$ cat src/rtl/sipo_deserializer_if.sv
// Receive-side bundle for the SIPO deserializer: serial input, control,
// parallel valid/ready output and status.
interface sipo_deserializer_if #(
    parameter int WIDTH = 4
);
    localparam int CNT_W = $clog2(WIDTH);

    logic             clear;
    logic             sin;
    logic             sin_valid;
    logic             dir;
    logic [WIDTH-1:0] dout;
    logic             dout_valid;
    logic             dout_ready;
    logic [CNT_W-1:0] bit_cnt;
    logic             busy;
    logic             overrun;

    modport master (
        output clear, sin, sin_valid, dir, dout_ready,
        input  dout, dout_valid, bit_cnt, busy, overrun
    );

    modport slave (
        input  clear, sin, sin_valid, dir, dout_ready,
        output dout, dout_valid, bit_cnt, busy, overrun
    );
endinterface

$ cat src/rtl/sipo_deserializer.sv
// Serial-in/parallel-out receiver with a collecting shift register and an
// output holding register behind a valid/ready handshake.
//
//  state (collect) | meaning
//  IDLE            | no partial word, bit_cnt = 0
//  SHIFT           | partial word in progress, dir_q frozen
//  state (output)  | meaning
//  EMPTY           | dout holds no unconsumed word
//  FULL            | dout holds a word waiting for dout_ready
module sipo_deserializer #(
    parameter int WIDTH = 4
) (
    input  logic                  clk,
    input  logic                  rst_n,
    sipo_deserializer_if.slave    bus
);
    localparam int CNT_W = $clog2(WIDTH);
    localparam logic [CNT_W-1:0] LAST_BIT = CNT_W'(WIDTH - 1);

    typedef enum logic { IDLE, SHIFT } col_state_t;
    typedef enum logic { EMPTY, FULL } out_state_t;

    col_state_t       col_state_q, col_state_d;
    out_state_t       out_state_q, out_state_d;
    logic [WIDTH-1:0] shreg_q, shreg_d;
    logic [WIDTH-1:0] dout_q, dout_d;
    logic [CNT_W-1:0] cnt_q, cnt_d;
    logic             dir_q, dir_d;
    logic             overrun_q, overrun_d;

    logic             dir_eff;
    logic [WIDTH-1:0] shreg_next;
    logic             word_done;

    always_ff @(posedge clk or negedge rst_n) begin
        if (!rst_n) begin
            col_state_q <= IDLE;
            out_state_q <= EMPTY;
            shreg_q     <= '0;
            dout_q      <= '0;
            cnt_q       <= '0;
            dir_q       <= 1'b0;
            overrun_q   <= 1'b0;
        end else begin
            col_state_q <= col_state_d;
            out_state_q <= out_state_d;
            shreg_q     <= shreg_d;
            dout_q      <= dout_d;
            cnt_q       <= cnt_d;
            dir_q       <= dir_d;
            overrun_q   <= overrun_d;
        end
    end

    always_comb begin
        col_state_d = col_state_q;
        out_state_d = out_state_q;
        shreg_d     = shreg_q;
        dout_d      = dout_q;
        cnt_d       = cnt_q;
        dir_d       = dir_q;
        overrun_d   = overrun_q;
        word_done   = 1'b0;

        // The first bit of a word uses the live dir; later bits use the latched copy.
        dir_eff    = (col_state_q == IDLE) ? bus.dir : dir_q;
        shreg_next = dir_eff ? {bus.sin, shreg_q[WIDTH-1:1]}
                             : {shreg_q[WIDTH-2:0], bus.sin};

        if (bus.sin_valid) begin
            if (col_state_q == IDLE) begin
                dir_d = bus.dir;
            end
            shreg_d = shreg_next;
            if (cnt_q == LAST_BIT) begin
                cnt_d       = '0;
                col_state_d = IDLE;
                word_done   = 1'b1;
            end else begin
                cnt_d       = cnt_q + 1'b1;
                col_state_d = SHIFT;
            end
        end

        if (word_done) begin
            if (out_state_q == EMPTY || bus.dout_ready) begin
                dout_d      = shreg_next;
                out_state_d = FULL;
            end else begin
                overrun_d = 1'b1;
            end
        end else if (out_state_q == FULL && bus.dout_ready) begin
            out_state_d = EMPTY;
        end

        if (bus.clear) begin
            col_state_d = IDLE;
            out_state_d = EMPTY;
            shreg_d     = '0;
            dout_d      = '0;
            cnt_d       = '0;
            dir_d       = 1'b0;
            overrun_d   = 1'b0;
        end
    end

    assign bus.dout       = dout_q;
    assign bus.dout_valid = (out_state_q == FULL);
    assign bus.bit_cnt    = cnt_q;
    assign bus.busy       = (cnt_q != '0);
    assign bus.overrun    = overrun_q;
endmodule

$ cat src/flat_wrapper.sv
// flat-port wrapper written by rule: the top's interface ports become plain ports
module sipo_deserializer_flat 
#(
    parameter int WIDTH = 4
)
  (clk, rst_n, bus_clear, bus_sin, bus_sin_valid, bus_dir, bus_dout_ready, bus_dout, bus_dout_valid, bus_bit_cnt, bus_busy, bus_overrun);
  sipo_deserializer_if #(.WIDTH(WIDTH)) bus_i ();
  input  logic clk;
  input  logic rst_n;
  input wire logic [$bits(bus_i.clear)-1:0] bus_clear;
  input wire logic [$bits(bus_i.sin)-1:0] bus_sin;
  input wire logic [$bits(bus_i.sin_valid)-1:0] bus_sin_valid;
  input wire logic [$bits(bus_i.dir)-1:0] bus_dir;
  input wire logic [$bits(bus_i.dout_ready)-1:0] bus_dout_ready;
  output wire logic [$bits(bus_i.dout)-1:0] bus_dout;
  output wire logic [$bits(bus_i.dout_valid)-1:0] bus_dout_valid;
  output wire logic [$bits(bus_i.bit_cnt)-1:0] bus_bit_cnt;
  output wire logic [$bits(bus_i.busy)-1:0] bus_busy;
  output wire logic [$bits(bus_i.overrun)-1:0] bus_overrun;
  assign bus_i.clear = bus_clear;
  assign bus_i.sin = bus_sin;
  assign bus_i.sin_valid = bus_sin_valid;
  assign bus_i.dir = bus_dir;
  assign bus_i.dout_ready = bus_dout_ready;
  assign bus_dout = bus_i.dout;
  assign bus_dout_valid = bus_i.dout_valid;
  assign bus_bit_cnt = bus_i.bit_cnt;
  assign bus_busy = bus_i.busy;
  assign bus_overrun = bus_i.overrun;
  sipo_deserializer #(.WIDTH(WIDTH)) u_core (.clk(clk), .rst_n(rst_n), .bus(bus_i));
endmodule
$ cat config.mk
export PLATFORM = ihp-sg13g2
export DESIGN_NAME = sipo_deserializer_flat
export DESIGN_NICKNAME = d
export VERILOG_FILES = /design/src/rtl/sipo_deserializer_if.sv /design/src/rtl/sipo_deserializer.sv /design/src/flat_wrapper.sv
export SDC_FILE = /design/constraint.sdc
export NUM_CORES = 1
export LEC_CHECK = 0
export BUFFER_PORTS_ARGS = -buffer_cell sg13g2_buf_2
export CORE_AREA = 18 18 81 84
export DETAILED_ROUTE_END_ITERATION = 12
export DIE_AREA = 0 0 99 102
export PLACE_DENSITY = 0.59
export SYNTH_ARGS = -nofsm -noshare
export SYNTH_HDL_FRONTEND = slang
export SYNTH_SLANG_ARGS = --single-unit
$ cat constraint.sdc
create_clock -name clk -period 2.68 [get_ports clk]
set_input_delay 0.268 -clock clk [delete_from_list [all_inputs] [get_ports clk]]
set_output_delay 0.268 -clock clk [all_outputs]
set_load 0.01 [all_outputs]
==> results of run 1 <==
## cell usage in the layout (no fill, tap or decap), drive strengths merged
master	n
nor2	3
nor2b	2
xor2	1
xnor2	1
and2	9
dfrbpq	14
nand2	1
mux2	13
buf	21
nand3	1
a21oi	2
o21ai	2
inv	2
nand2b	2
or2	1
## sequential cells by signal, indices dropped and copies added, names as in the netlist
signal,flops
u_core.bus.dout,4
u_core.shreg_q,4
u_core.bus.bit_cnt,2
u_core.bus.dout_valid,1
u_core.bus.overrun,1
u_core.col_state_q,1
u_core.dir_q,1
## cell families (layout without fill, tap and decap cells)
kind of cell              after synthesis  in the layout
AOI/OAI and AO/OA                       4              4
xor gates and xnor gates                2              2
buffers and inverters                   3             23
DFF                                    14             14
muxes                                  13             13
and+or+nand+nor                        19             19
## worst register-to-register path, stage delays in order (launching register included)
cell,delay [ps]
sg13g2_dfrbpq_1,240
sg13g2_nand3_1,160
sg13g2_nand2b_2,190
sg13g2_mux2_1,160
sg13g2_and2_1,80
## worst min-delay path by stage
stage | from | end | slack (ps) | depth (start not counted)
global route | bus_clear | u_core.bus.bit_cnt[0]$_DFFE_PN0P_ | 230 | 2
CTS | bus_clear | u_core.bus.dout_valid$_DFFE_PN0P_ | 240 | 2
detailed placement | u_core.bus.dout_valid$_DFFE_PN0P_ | u_core.bus.dout_valid$_DFFE_PN0P_ | 310 | 2
floorplan | u_core.col_state_q$_DFFE_PN0P_ | u_core.col_state_q$_DFFE_PN0P_ | 320 | 2
finish | bus_clear | u_core.dir_q$_DFFE_PN0P_ | 240 | 2
global placement | u_core.bus.dout_valid$_DFFE_PN0P_ | u_core.bus.dout_valid$_DFFE_PN0P_ | 330 | 2
## metal layers
layer / vias to the layer above / global-route usage (%) / share of wire, %
Metal3: 4 / 5.39 / 49
Metal2: 189 / 6.16 / 50
Metal4: 0 / 0 / 0.50
Metal5: - / 0 / 0
Metal1: 235 / - / -
## through the flow
step / hold slack [ps] / instance area (um2)
2_1_floorplan: 316 / 1220
3_3_place_gp: 326 / 1330
3_5_place_dp: 311 / 1330
4_1_cts: 245 / 1360
5_1_grt: 227 / 1360
6_report: 245 / 1360
## where the power goes
| group | total, mW | internal [mW] | switching (mW) |
|---|---|---|---|
| Sequential | 0.291 | 0.288 | 0.00342 |
| Clock | 0.0624 | 0.0226 | 0.0397 |
| Combinational | 0.0318 | 0.0176 | 0.0143 |
## final cells by class
type,count,area (um2),share of cell area [%]
inverter,2,10.9,0.801
sequential,14,686,50.5
multi-input combinational,38,477,35.1
timing repair buffer,18,158,11.6
clock buffer,3,27.2,2.00
==> results.env, run 1 <==
SYNTH_TOP_CELL_BY_AREA='sg13g2_dfrbpq_1'
FINAL_WIRELENGTH_UM=1780
N_ANTENNA_CELL=0
REPORT.FINAL.SLEW_VIOL_COUNT=0
GP_CONGESTION=0.490
CRITICAL_PATH.TOP_DELAY_FAMILY='simple AND/OR/NAND/NOR gates'
SETUP_VIOL=0
PATH_DEPTH=4
CLKSLEWWORSTSETUPHOLDPATHS_PS=80
CRITICAL_PATH.CELL_CHAIN='nand3_1, nand2b_2, mux2_1, and2_1'
METAL4_LENGTH_UM=9
RELSLEWSLACK_PCT=91.7
PIN_COUNT_OF_THE_BIGGEST_NET_ENTERING_GLOBAL_ROUTING=9
CP_NUM_BUF_INV=0
DP_SLACK_PS=1590
FLIP_FLOP_CELL_WITH_THE_HIGHEST_COUNT_AFTER_SYNTHESIS='sg13g2_dfrbpq_1'
SYNTH_TOP_AREA_SHARE_PCT=56.3
POST_CTS_HOLD_BUFFER_COUNT=0
R2R_START='u_core.bus.bit_cnt[0]$_DFFE_PN0P_'
GRT_UTIL_ALL_LAYERS_PCT=2.88
SYNTH.LIB_CELLS_USED.DISTINCT=15
CLOCK_PATH_BUFFERS=2
POSTROUTEANTENNANETS=0
COMPOUND_GATE_PORTION_OF_THE_SYNTHESIZED_AREA_PCT=2.98
SYNTH_COMMON_CELLS='14 x sg13g2_dfrbpq_1, 13 x sg13g2_mux2_1, 9 x sg13g2_and2_1'
CLOCK_SINK_COUNT=14
TIMING.CRITICAL_PATH.SLOWEST_STAGE_CELL='sg13g2_dfrbpq_1'
OUTCOME='finished, final reports clean'
MAX_FREQ_GHz=1.05
VDD_IR_DROP_MAX_V=0.00105
FINAL.SETUP_SKEW_PS=2.90
MAX_SLEW.WORST_PIN.SLEW_PS=209
FINALHOLDVIOLATIONS=0
INSERTION_DELAY_PS=170
IO-PIN-COUNT=16
R2R_SETUP_SLACK_PS=1730
LAYOUT_WORST_PATH_CYCLE_SHARE_PCT=35.4
DIE_WIDTH_UM=99
POWER_PER_UNIT_OF_STANDARD_CELL_AREA_mW_PER_MM2=284
TOTAL_LEAKAGE_POWER_nW=171
FIN_CRIT_PS=948
FINAL_LAYOUT_SIZE_SUFFIX_GT1_SHARE_PCT=26.7
FIRST_PASS_GRT_WIRE_LENGTH_UM=3020
WELL_TAP_COUNT=0
POST_SYNTH_XOR_AREA_FRACTION_PCT=2.38
FINALNONFILLERCELLS=75
CLOCK_TREE.ROOT_CELL='sg13g2_buf_2'
POST_SYNTH_MUX_AREA_SHARE_PCT=19.3
SETUP-TNS-FINAL_PS=0
METAL3_LENGTH_UM=882
DETAILEDROUTE.FIRSTPASSITERATIONCOUNT=3
CRITICAL-PATH-MAX-STAGE-DELAY_PS=240
CRITICAL_PATH.MAX_FANOUT=5
NUMPLACEDINSTANCES=72
CTS_INSERTED_BUFFERS=3
R2R_END='u_core.bus.dout[3]$_DFFE_PN0P_'
TIMING.CRITICAL_PATH.REQUIRED_PS=2740
FP.DIEH_UM=102
WORSTHOLDPATHTYPE='in -> reg'
R2R.WORST_PATH.CELLS=4
LAYOUT_SETUP_WS_PS=1730
CTS_SETUP_BUFFERS=0
CORE_AREA_MM2=0.00401
ENDPOINT='u_core.bus.dout[3]$_DFFE_PN0P_'
CP-END-KIND='flip-flop'
GRT_PASS1_VIAS=508
ANTENNA_FOUND_INITIAL=0
HPWLAFTERDP_UM=1420
NUMBER_OF_MAX_FANOUT_VIOLATIONS_IN_THE_FINAL_REPORT=0
POST-ROUTE-UTIL_PCT=33.9
MAX_CAP_VIOLATIONS=0
DESIGN.DIE.AREA_MM2=0.0101
STARTING_DRC_COUNT_IN_DETAILED_ROUTING=31
CTS_TREE='built'
POST_CTS_RESIZE_COUNT=0
SYN-CELL-AREA_MM2=0.00122
SYNTH_NETS=62
WORST_EP_ARRIVAL_TIME_PS=1010
SEQUENTIAL_SHARE_OF_THE_SYNTHESIZED_AREA_PCT=56.3
MAIN_COMBINATIONAL_CELL_FAMILY_BY_AREA_AFTER_SYNTHESIS='multiplexers'
DRC=0
NFILLCELLS=268
YOSYS.CELL_COUNT.TOP_TYPE='sg13g2_dfrbpq_1'
AVGSYNTHCELLAREA_UM2=22.2
WORST_SETUP_PATH_START_KIND='flip-flop'
GRT_SETUP_UNREPAIRED='false'
ROWS=17
CRIT_TYPE='reg -> reg'
GRT.OVERFLOW.TOTAL=0
REPORT.POWER.TOTAL_mW=0.385
AREA_GROWTH_PCT=11.5
SYNTH.FF_LATCH_COUNT=14
METAL2WIRELENGTH_UM=892
SYNTH_SIMPLE_GATE_AREA_SHARE_PCT=14.4
FLOORPLAN.INITIALDENSITY_PCT=30.4
H-TREE-DEPTH=1
ROUTE.VIAS.TOTAL=428
PORT_BUFFERS=15
YOSYSWARNINGCOUNT=1
FINISH.NET_COUNT=84
STARTPOINT='u_core.bus.bit_cnt[0]$_DFFE_PN0P_'
ROUTE.DETAILED.WL_PER_INST_UM=23.8
SYNTHESIS.INSTANCES=55
DRT-VIAS-PER-INSTANCE=5.71
SYNTH.TOP_CELLS.BY_AREA='sg13g2_dfrbpq_1 56%, sg13g2_mux2_1 19%, sg13g2_and2_1 6.7%'
Power figures use the tool's default switching activity.
==> run 2: changes to the inputs <==
--- a/config.mk
+++ b/config.mk
@@ -5,11 +5,12 @@
 export SDC_FILE = /design/constraint.sdc
 export NUM_CORES = 1
 export LEC_CHECK = 0
+export ABC_AREA = 1
 export BUFFER_PORTS_ARGS = -buffer_cell sg13g2_buf_2
 export CORE_AREA = 18 18 81 84
 export DETAILED_ROUTE_END_ITERATION = 12
 export DIE_AREA = 0 0 99 102
-export PLACE_DENSITY = 0.59
+export PLACE_DENSITY = 0.58
 export SYNTH_ARGS = -nofsm -noshare
 export SYNTH_HDL_FRONTEND = slang
 export SYNTH_SLANG_ARGS = --single-unit
==> constraint.sdc (replaced) <==
create_clock -name clk -period 1 [get_ports clk]
set_input_delay 0.1 -clock clk [delete_from_list [all_inputs] [get_ports clk]]
set_output_delay 0.1 -clock clk [all_outputs]
set_load 0.01 [all_outputs]
==> run 2 against run 1 <==
Against the previous run: die area did not move; final cell count increased by 29%; global-route usage up 0.45 points; largest cell class unchanged.
==> results.env, run 2 <==
WORST_SETUP_PATH_START_KIND='flip-flop'
TIMING.CRITICAL_PATH.SLOWEST_STAGE_CELL='sg13g2_dfrbpq_1'
SYNTH.FF_LATCH_COUNT=14  # unchanged
INSERTION_DELAY_PS=180  # about the same
VDD_IR_DROP_MAX_V=0.00470  # +350%
YOSYS.CELL_COUNT.TOP_TYPE='sg13g2_nand2_1'
POWER_PER_UNIT_OF_STANDARD_CELL_AREA_mW_PER_MM2=761  # +170%
AREA_GROWTH_PCT=14.4
FLOORPLAN.INITIALDENSITY_PCT=29.9  # -0.50 points
PIN_COUNT_OF_THE_BIGGEST_NET_ENTERING_GLOBAL_ROUTING=9  # unchanged
CORE_AREA_MM2=0.00401  # unchanged
MAX_CAP_VIOLATIONS=0  # unchanged
SYNTH.TOP_CELLS.BY_AREA='sg13g2_dfrbpq_1 57%, sg13g2_nand2_1 18%, sg13g2_nand3_1 9.8%'
FINALHOLDWORSTSLACK_PS=79.3  # -165 ps
LAYOUT.CELLS.MOST_COMMON_LIST='30 x sg13g2_nand2_1, 19 x sg13g2_buf_2, 14 x sg13g2_dfrbpq_1'
STARTING_DRC_COUNT_IN_DETAILED_ROUTING=37  # +19%
WELL_TAP_COUNT=0  # unchanged
CLOCK_SINK_COUNT=14  # unchanged
DESIGN_AREA_FINAL_MM2=0.00137  # +0.93%
SYNTH_NETS=85  # +37%
HPWLAFTERDP_UM=1630  # +15%
DRC=0  # unchanged
H-TREE-DEPTH=1  # unchanged
FINAL.SETUP_SKEW_PS=9.00  # +6.10 ps
GRT_UTIL_ALL_LAYERS_PCT=3.33  # +0.45 points
WORST_EP_ARRIVAL_TIME_PS=890  # -120 ps
FINALNONFILLERCELLS=97  # +29%
FINAL_COMMON_CELL='sg13g2_nand2_1'
R2R_START='u_core.bus.bit_cnt[1]$_DFFE_PN0P_'
CRITICAL_PATH.MAX_FANOUT=5  # unchanged
NUMPLACEDINSTANCES=94  # +31%
SYN-CELL-AREA_MM2=0.00120  # -1.6%
METAL3_LENGTH_UM=896  # +1.6%
POST_SYNTH_XOR_AREA_FRACTION_PCT=0  # -2.4 points
GP_CONGESTION=0.459  # -6.3%
FIRST_PASS_GRT_WIRE_LENGTH_UM=3510  # +16%
OUTCOME='finished, final reports clean'
CTS_TREE='built'
CRIT_TYPE='reg -> reg'
WORSTHOLDPATHTYPE='in -> reg'
ROUTE.DETAILED.WL_PER_INST_UM=21.6  # -9.2%
POST_CTS_HOLD_BUFFER_COUNT=0  # unchanged
MAX_SLEW.WORST_PIN.SLEW_PS=146  # -62.7 ps
SYNTH_TOP_AREA_SHARE_PCT=57.2  # +0.94 points
MAX_FREQ_GHz=1.22  # +15%
MIN-DELAY-START='bus_clear'
CP_COMMON_CELL='sg13g2_nand2_1'
NFILLCELLS=282  # +5.2%
CRITICAL_PATH.CELL_CHAIN='nand3_1, nor2b_2, nor2_2, nand2_1, nand2_1'
POST_CTS_RESIZE_COUNT=0  # unchanged
METAL4_LENGTH_UM=25  # +180%
NUMBER_OF_MAX_FANOUT_VIOLATIONS_IN_THE_FINAL_REPORT=0  # unchanged
GRT_PASS1_VIAS=565  # +11%
FLIP_FLOP_CELL_WITH_THE_HIGHEST_COUNT_AFTER_SYNTHESIS='sg13g2_dfrbpq_1'
TOTAL_LEAKAGE_POWER_nW=167  # -2.3%
TIMING.CRITICAL_PATH.REQUIRED_PS=1070  # -1670 ps
MAIN_COMBINATIONAL_CELL_FAMILY_BY_AREA_AFTER_SYNTHESIS='simple AND/OR/NAND/NOR gates'
SYNTH.LIB_CELLS_USED.DISTINCT=14  # -1
ANTENNA_FOUND_INITIAL=0  # unchanged
FINISH.NET_COUNT=106  # +26%
DIE_WIDTH_UM=99  # unchanged
AVGSYNTHCELLAREA_UM2=15.4  # -31%
REPORT.FINAL.SLEW_VIOL_COUNT=0  # unchanged
PORT_BUFFERS=15  # unchanged
ROUTE.VIAS.TOTAL=533  # +25%
AREA_POST_PLACEMENT_MM2=0.00134  # +0.95%
RELSLEWSLACK_PCT=94.2  # +2.5 points
IO-PIN-COUNT=16  # unchanged
SETUP-TNS-FINAL_PS=0  # unchanged
LAYOUT_WORST_PATH_CYCLE_SHARE_PCT=82.2  # +47 points
METAL2WIRELENGTH_UM=1170  # +31%
SYNTH_TOP_CELL_BY_AREA='sg13g2_dfrbpq_1'
SYNTHESIS.INSTANCES=78  # +42%
POST-ROUTE-UTIL_PCT=34.2  # +0.32 points
CP-END-KIND='flip-flop'
DRT-VIAS-PER-INSTANCE=5.49  # -3.7%
COMPOUND_GATE_PORTION_OF_THE_SYNTHESIZED_AREA_PCT=5.44  # +2.5 points
DESIGN.DIE.AREA_MM2=0.0101  # unchanged
CTS_INSERTED_BUFFERS=3  # unchanged
SETUP_VIOL=0  # unchanged
SYNTH_SIMPLE_GATE_AREA_SHARE_PCT=34.0  # +20 points
SEQUENTIAL_SHARE_OF_THE_SYNTHESIZED_AREA_PCT=57.2  # +0.94 points
CLOCK_PATH_BUFFERS=2  # unchanged
REPORT.POWER.TOTAL_mW=1.04  # +170%
DP_SLACK_PS=213  # -1380 ps
YOSYSWARNINGCOUNT=1  # unchanged
GRT.OVERFLOW.TOTAL=0  # unchanged
LAYOUT_SETUP_WS_PS=178  # -1550 ps
CRITICAL-PATH-MAX-STAGE-DELAY_PS=230  # about the same
STARTPOINT='u_core.bus.bit_cnt[1]$_DFFE_PN0P_'
FP.DIEH_UM=102  # unchanged
ROWS=17  # unchanged
FINAL_LAYOUT_SIZE_SUFFIX_GT1_SHARE_PCT=25.8  # -0.89 points
N_ANTENNA_CELL=0  # unchanged
POSTROUTEANTENNANETS=0  # unchanged
FINAL_WIRELENGTH_UM=2100  # +17%
POST_SYNTH_MUX_AREA_SHARE_PCT=0  # -19 points
CLOCK_TREE.ROOT_CELL='sg13g2_buf_2'
DETAILEDROUTE.FIRSTPASSITERATIONCOUNT=4  # +1
GRT_SETUP_UNREPAIRED='false'
SYNTH_COMMON_CELLS='30 x sg13g2_nand2_1, 14 x sg13g2_dfrbpq_1, 13 x sg13g2_nand3_1'
CTS_SETUP_BUFFERS=0  # unchanged
CLKSLEWWORSTSETUPHOLDPATHS_PS=80  # about the same
FIN_CRIT_PS=822  # -126 ps
FINALHOLDVIOLATIONS=0  # unchanged
-- run 2: worst max-delay path: cells and delay by family, from the launching register on --
family | cells | cell delay (ps)
flip-flops | 1 | 230
AND/OR/NAND/NOR | 5 | 480
-- run 2: metal layers --
metal / part of all wire, % / vias up / track usage, %
Metal1: - / 301 / -
Metal2: 56 / 230 / 8.32
Metal3: 43 / 2 / 5.28
Metal4: 1.2 / 0 / 0
Metal5: 0 / - / 0
-- run 2: logic make-up after synthesis --
group           after synthesis
compound gates                7
buf+inv                       7
flops                        14
simple gates                 50
-- run 2: area by class of cell --
type,instances,area (um2),area share (%)
flip-flops and latches,14,686,50.0
repair buffers,16,145,10.6
clock buffers,3,27.2,1.98
multi-input cells,57,474,34.5
inverters,7,39.9,2.91
-- run 2: final timing paths --
check                                            endpoint  slack, ps  cells after the start
max in group asynchronous   u_core.shreg_q[1]$_DFFE_PN0P_        640                      2
max                        u_core.bus.dout[2]$_DFFE_PN0P_        180                      5
min in group asynchronous   u_core.shreg_q[3]$_DFFE_PN0P_        150                      1
max reg2reg                u_core.bus.dout[2]$_DFFE_PN0P_        180                      5
min                        u_core.bus.overrun$_DFFE_PN0P_         80                      2
min reg2reg                u_core.bus.dout[1]$_DFFE_PN0P_        300                      2
-- run 2: power by group --
part / switching [mW] / internal [mW]
clock network: 0.114 / 0.0607
registers: 0.00889 / 0.775
logic: 0.0547 / 0.0309
==> run 3: changes to the inputs <==
==> constraint.sdc (replaced) <==
create_clock -name clk -period 0.8 [get_ports clk]
set_input_delay 0.08 -clock clk [delete_from_list [all_inputs] [get_ports clk]]
set_output_delay 0.08 -clock clk [all_outputs]
set_load 0.01 [all_outputs]
==> run 3 against run 2 <==
Against the previous run: clock-buffer cell count unchanged; combinational power is 47% higher; register-to-register slack worse by 150 ps; first-iteration DRC count up 54%; via count is 3.8% higher; power rose by 27%; core utilization rose by 1.7 points.
==> results.env, run 3 (synthesis gave the netlist of run 2 again) <==
OUTCOME='finished, final reports clean'
GRT_PASS1_VIAS=583  # +3.2%
CORE_AREA_MM2=0.00401  # unchanged
REPORT.FINAL.SLEW_VIOL_COUNT=0  # unchanged
POST_CTS_HOLD_BUFFER_COUNT=0  # unchanged
METAL3_LENGTH_UM=939  # +4.8%
ROWS=17  # unchanged
VDD_IR_DROP_MAX_V=0.0137  # +190%
DRC=0  # unchanged
PIN_COUNT_OF_THE_BIGGEST_NET_ENTERING_GLOBAL_ROUTING=9  # unchanged
TIMING.CRITICAL_PATH.REQUIRED_PS=870  # -200 ps
POWER_PER_UNIT_OF_STANDARD_CELL_AREA_mW_PER_MM2=919  # +21%
INSERTION_DELAY_PS=180  # about the same
SEQ_POWER_SHARE_PCT=74.3  # -0.8 points
CP-END-KIND='flip-flop'
POWER.NET_SWITCHING_mW=0.228  # +29%
CRITICAL_PATH.MAX_FANOUT=5  # unchanged
LAYOUT_WORST_PATH_CYCLE_SHARE_PCT=96.0  # +14 points
CTS_TREE='built'
DIE_WIDTH_UM=99  # unchanged
WORST_EP_ARRIVAL_TIME_PS=840  # -50 ps
FINAL.SETUP_SKEW_PS=4.89  # -4.11 ps
GRT.OVERFLOW.TOTAL=0  # unchanged
FIRST_PASS_GRT_WIRE_LENGTH_UM=3450  # -1.9%
SETUP_VIOL=0  # unchanged
WELL_TAP_COUNT=0  # unchanged
GRT_SETUP_UNREPAIRED='true'
FIN_CRIT_PS=768  # -53.7 ps
DESIGN.DIE.AREA_MM2=0.0101  # unchanged
FINAL_LAYOUT_SIZE_SUFFIX_GT1_SHARE_PCT=34.7  # +8.9 points
FP.DIEH_UM=102  # unchanged
FINISH.NET_COUNT=110  # +3.8%
MAX_CAP_VIOLATIONS=0  # unchanged
IO-PIN-COUNT=16  # unchanged
WORSTHOLDPATHTYPE='in -> reg'
R2R_START='u_core.col_state_q$_DFFE_PN0P_'
CTS_INSERTED_BUFFERS=3  # unchanged
HPWLAFTERDP_UM=1650  # +1.3%
POWER.SHARE.CLOCK_PCT=16.1  # -0.6 points
CLKSLEWWORSTSETUPHOLDPATHS_PS=80  # about the same
METAL4_LENGTH_UM=10  # -60%
ROUTE.VIAS.TOTAL=553  # +3.8%
CRIT_TYPE='reg -> reg'
FLOORPLAN.INITIALDENSITY_PCT=29.9  # unchanged
H-TREE-DEPTH=1  # unchanged
R2R.WORST_PATH.CELLS=7  # +2
METAL2WIRELENGTH_UM=1180  # +0.34%
INTPOWER_mW=1.10  # +26%
GP_CONGESTION=0.459  # unchanged
ANTENNA_FOUND_INITIAL=0  # unchanged
WORST_SETUP_PATH_START_KIND='flip-flop'
ENDPOINT='u_core.shreg_q[1]$_DFFE_PN0P_'
GRT_UTIL_ALL_LAYERS_PCT=3.27  # -0.052 points
SWITCHING_SHARE_PCT=17.2  # +0.24 points
PORT_BUFFERS=15  # unchanged
REPORT.POWER.TOTAL_mW=1.32  # +27%
TOTAL_LEAKAGE_POWER_nW=164  # -1.8%
DETAILEDROUTE.FIRSTPASSITERATIONCOUNT=2  # -2
FINALHOLDVIOLATIONS=0  # unchanged
CLOCK_PATH_BUFFERS=2  # unchanged
STARTING_DRC_COUNT_IN_DETAILED_ROUTING=57  # +54%
R2R_END='u_core.shreg_q[1]$_DFFE_PN0P_'
CLOCK_TREE.ROOT_CELL='sg13g2_buf_2'
LAYOUT.CELLS.MOST_COMMON_LIST='23 x sg13g2_nand2_1, 19 x sg13g2_buf_2, 13 x sg13g2_nand3_1, 13 x sg13g2_dfrbpq_1, 8 x sg13g2_nand2_2'
SETUP-TNS-FINAL_PS=0  # unchanged
COMBPWRFRAC_PCT=9.5  # +1.3 points
R2R_SETUP_SLACK_PS=30  # -150 ps
FINAL_WIRELENGTH_UM=2130  # +1.5%
N_ANTENNA_CELL=0  # unchanged
NUMBER_OF_MAX_FANOUT_VIOLATIONS_IN_THE_FINAL_REPORT=0  # unchanged
MAX_SLEW.WORST_PIN.SLEW_PS=154  # +8.17 ps
FINALHOLDWORSTSLACK_PS=64.1  # -15.2 ps
TOP_SIGNAL_LAYER_USED='Metal4'
CLOCK_SINK_COUNT=14  # unchanged
STARTPOINT='u_core.col_state_q$_DFFE_PN0P_'
FINAL_COMMON_CELL='sg13g2_nand2_1'
DRT-VIAS-PER-INSTANCE=5.48  # -0.36%
RELSLEWSLACK_PCT=93.8  # -0.33 points
AREA_GROWTH_PCT=20.1
WORST_HOLD_PATH.NUM_CELLS=2  # unchanged
POSTROUTEANTENNANETS=0  # unchanged
ROUTE.DETAILED.WL_PER_INST_UM=21.0  # -2.5%
MAX_FREQ_GHz=1.30  # +7.0%
[run 3: layer usage]
layer | up-vias | track usage, %
Metal1 | 311 | -
Metal2 | 236 | 7.76
Metal3 | 6 | 5.54
Metal4 | 0 | 0
Metal5 | - | 0
[run 3: power groups by stage]
stage	clock network [mW]	registers [mW]	logic, mW
after floorplan	0	1.00	0.0538
after global placement	0	1.00	0.112
after detailed placement	0	1.00	0.114
after CTS	0.224	0.980	0.116
after global routing	0.241	0.983	0.143
final	0.214	0.984	0.126
[run 3: repair_timing]
action	4_1_cts	5_1_grt
pin swaps	0	4
endpoints found under the setup margin	3	9
setup buffers	0	3
gates resized for setup	2	9
[run 3: worst max-delay path: stages, from the launching register on]
cell             delay [ps]
sg13g2_dfrbpq_2         220
sg13g2_inv_4             30
sg13g2_nand2_2           80
sg13g2_nand2_2           70
sg13g2_nand2_1           70
sg13g2_nand2_2           50
sg13g2_nand3_1           80
sg13g2_nand2_1           50
[run 3: worst min-delay path by stage]
| stage | start | end |
|---|---|---|
| final | bus_clear | u_core.bus.overrun$_DFFE_PN0P_ |
| after global routing | bus_clear | u_core.bus.dout_valid$_DFFE_PN0P_ |
| after CTS | bus_clear | u_core.bus.overrun$_DFFE_PN0P_ |
| after detailed placement | bus_clear | u_core.bus.overrun$_DFFE_PN0P_ |
| after global placement | bus_clear | u_core.bus.overrun$_DFFE_PN0P_ |
| after floorplan | bus_clear | u_core.bus.dout_valid$_DFFE_PN0P_ |
[run 3: layout make-up]
cell class	count	area (um2)
Clock buffer	3	27.2
Fill cell	274	2570
Timing Repair Buffer	20	181
Multi-Input combinational cell	57	499
Inverter	7	45.4
Sequential cell	14	688
[run 3: stage by stage]
step                      instances  utilization, %  setup slack [ps]  area [um2]
after detailed placement         95            33.8              16.4        1360
after global routing            101            35.9             -37.4        1440
after global placement           95            33.8              12.2        1360
after floorplan                  78               -              89.2        1200
after CTS                        98            34.7              18.4        1390
final                           101            35.9              32.2        1440
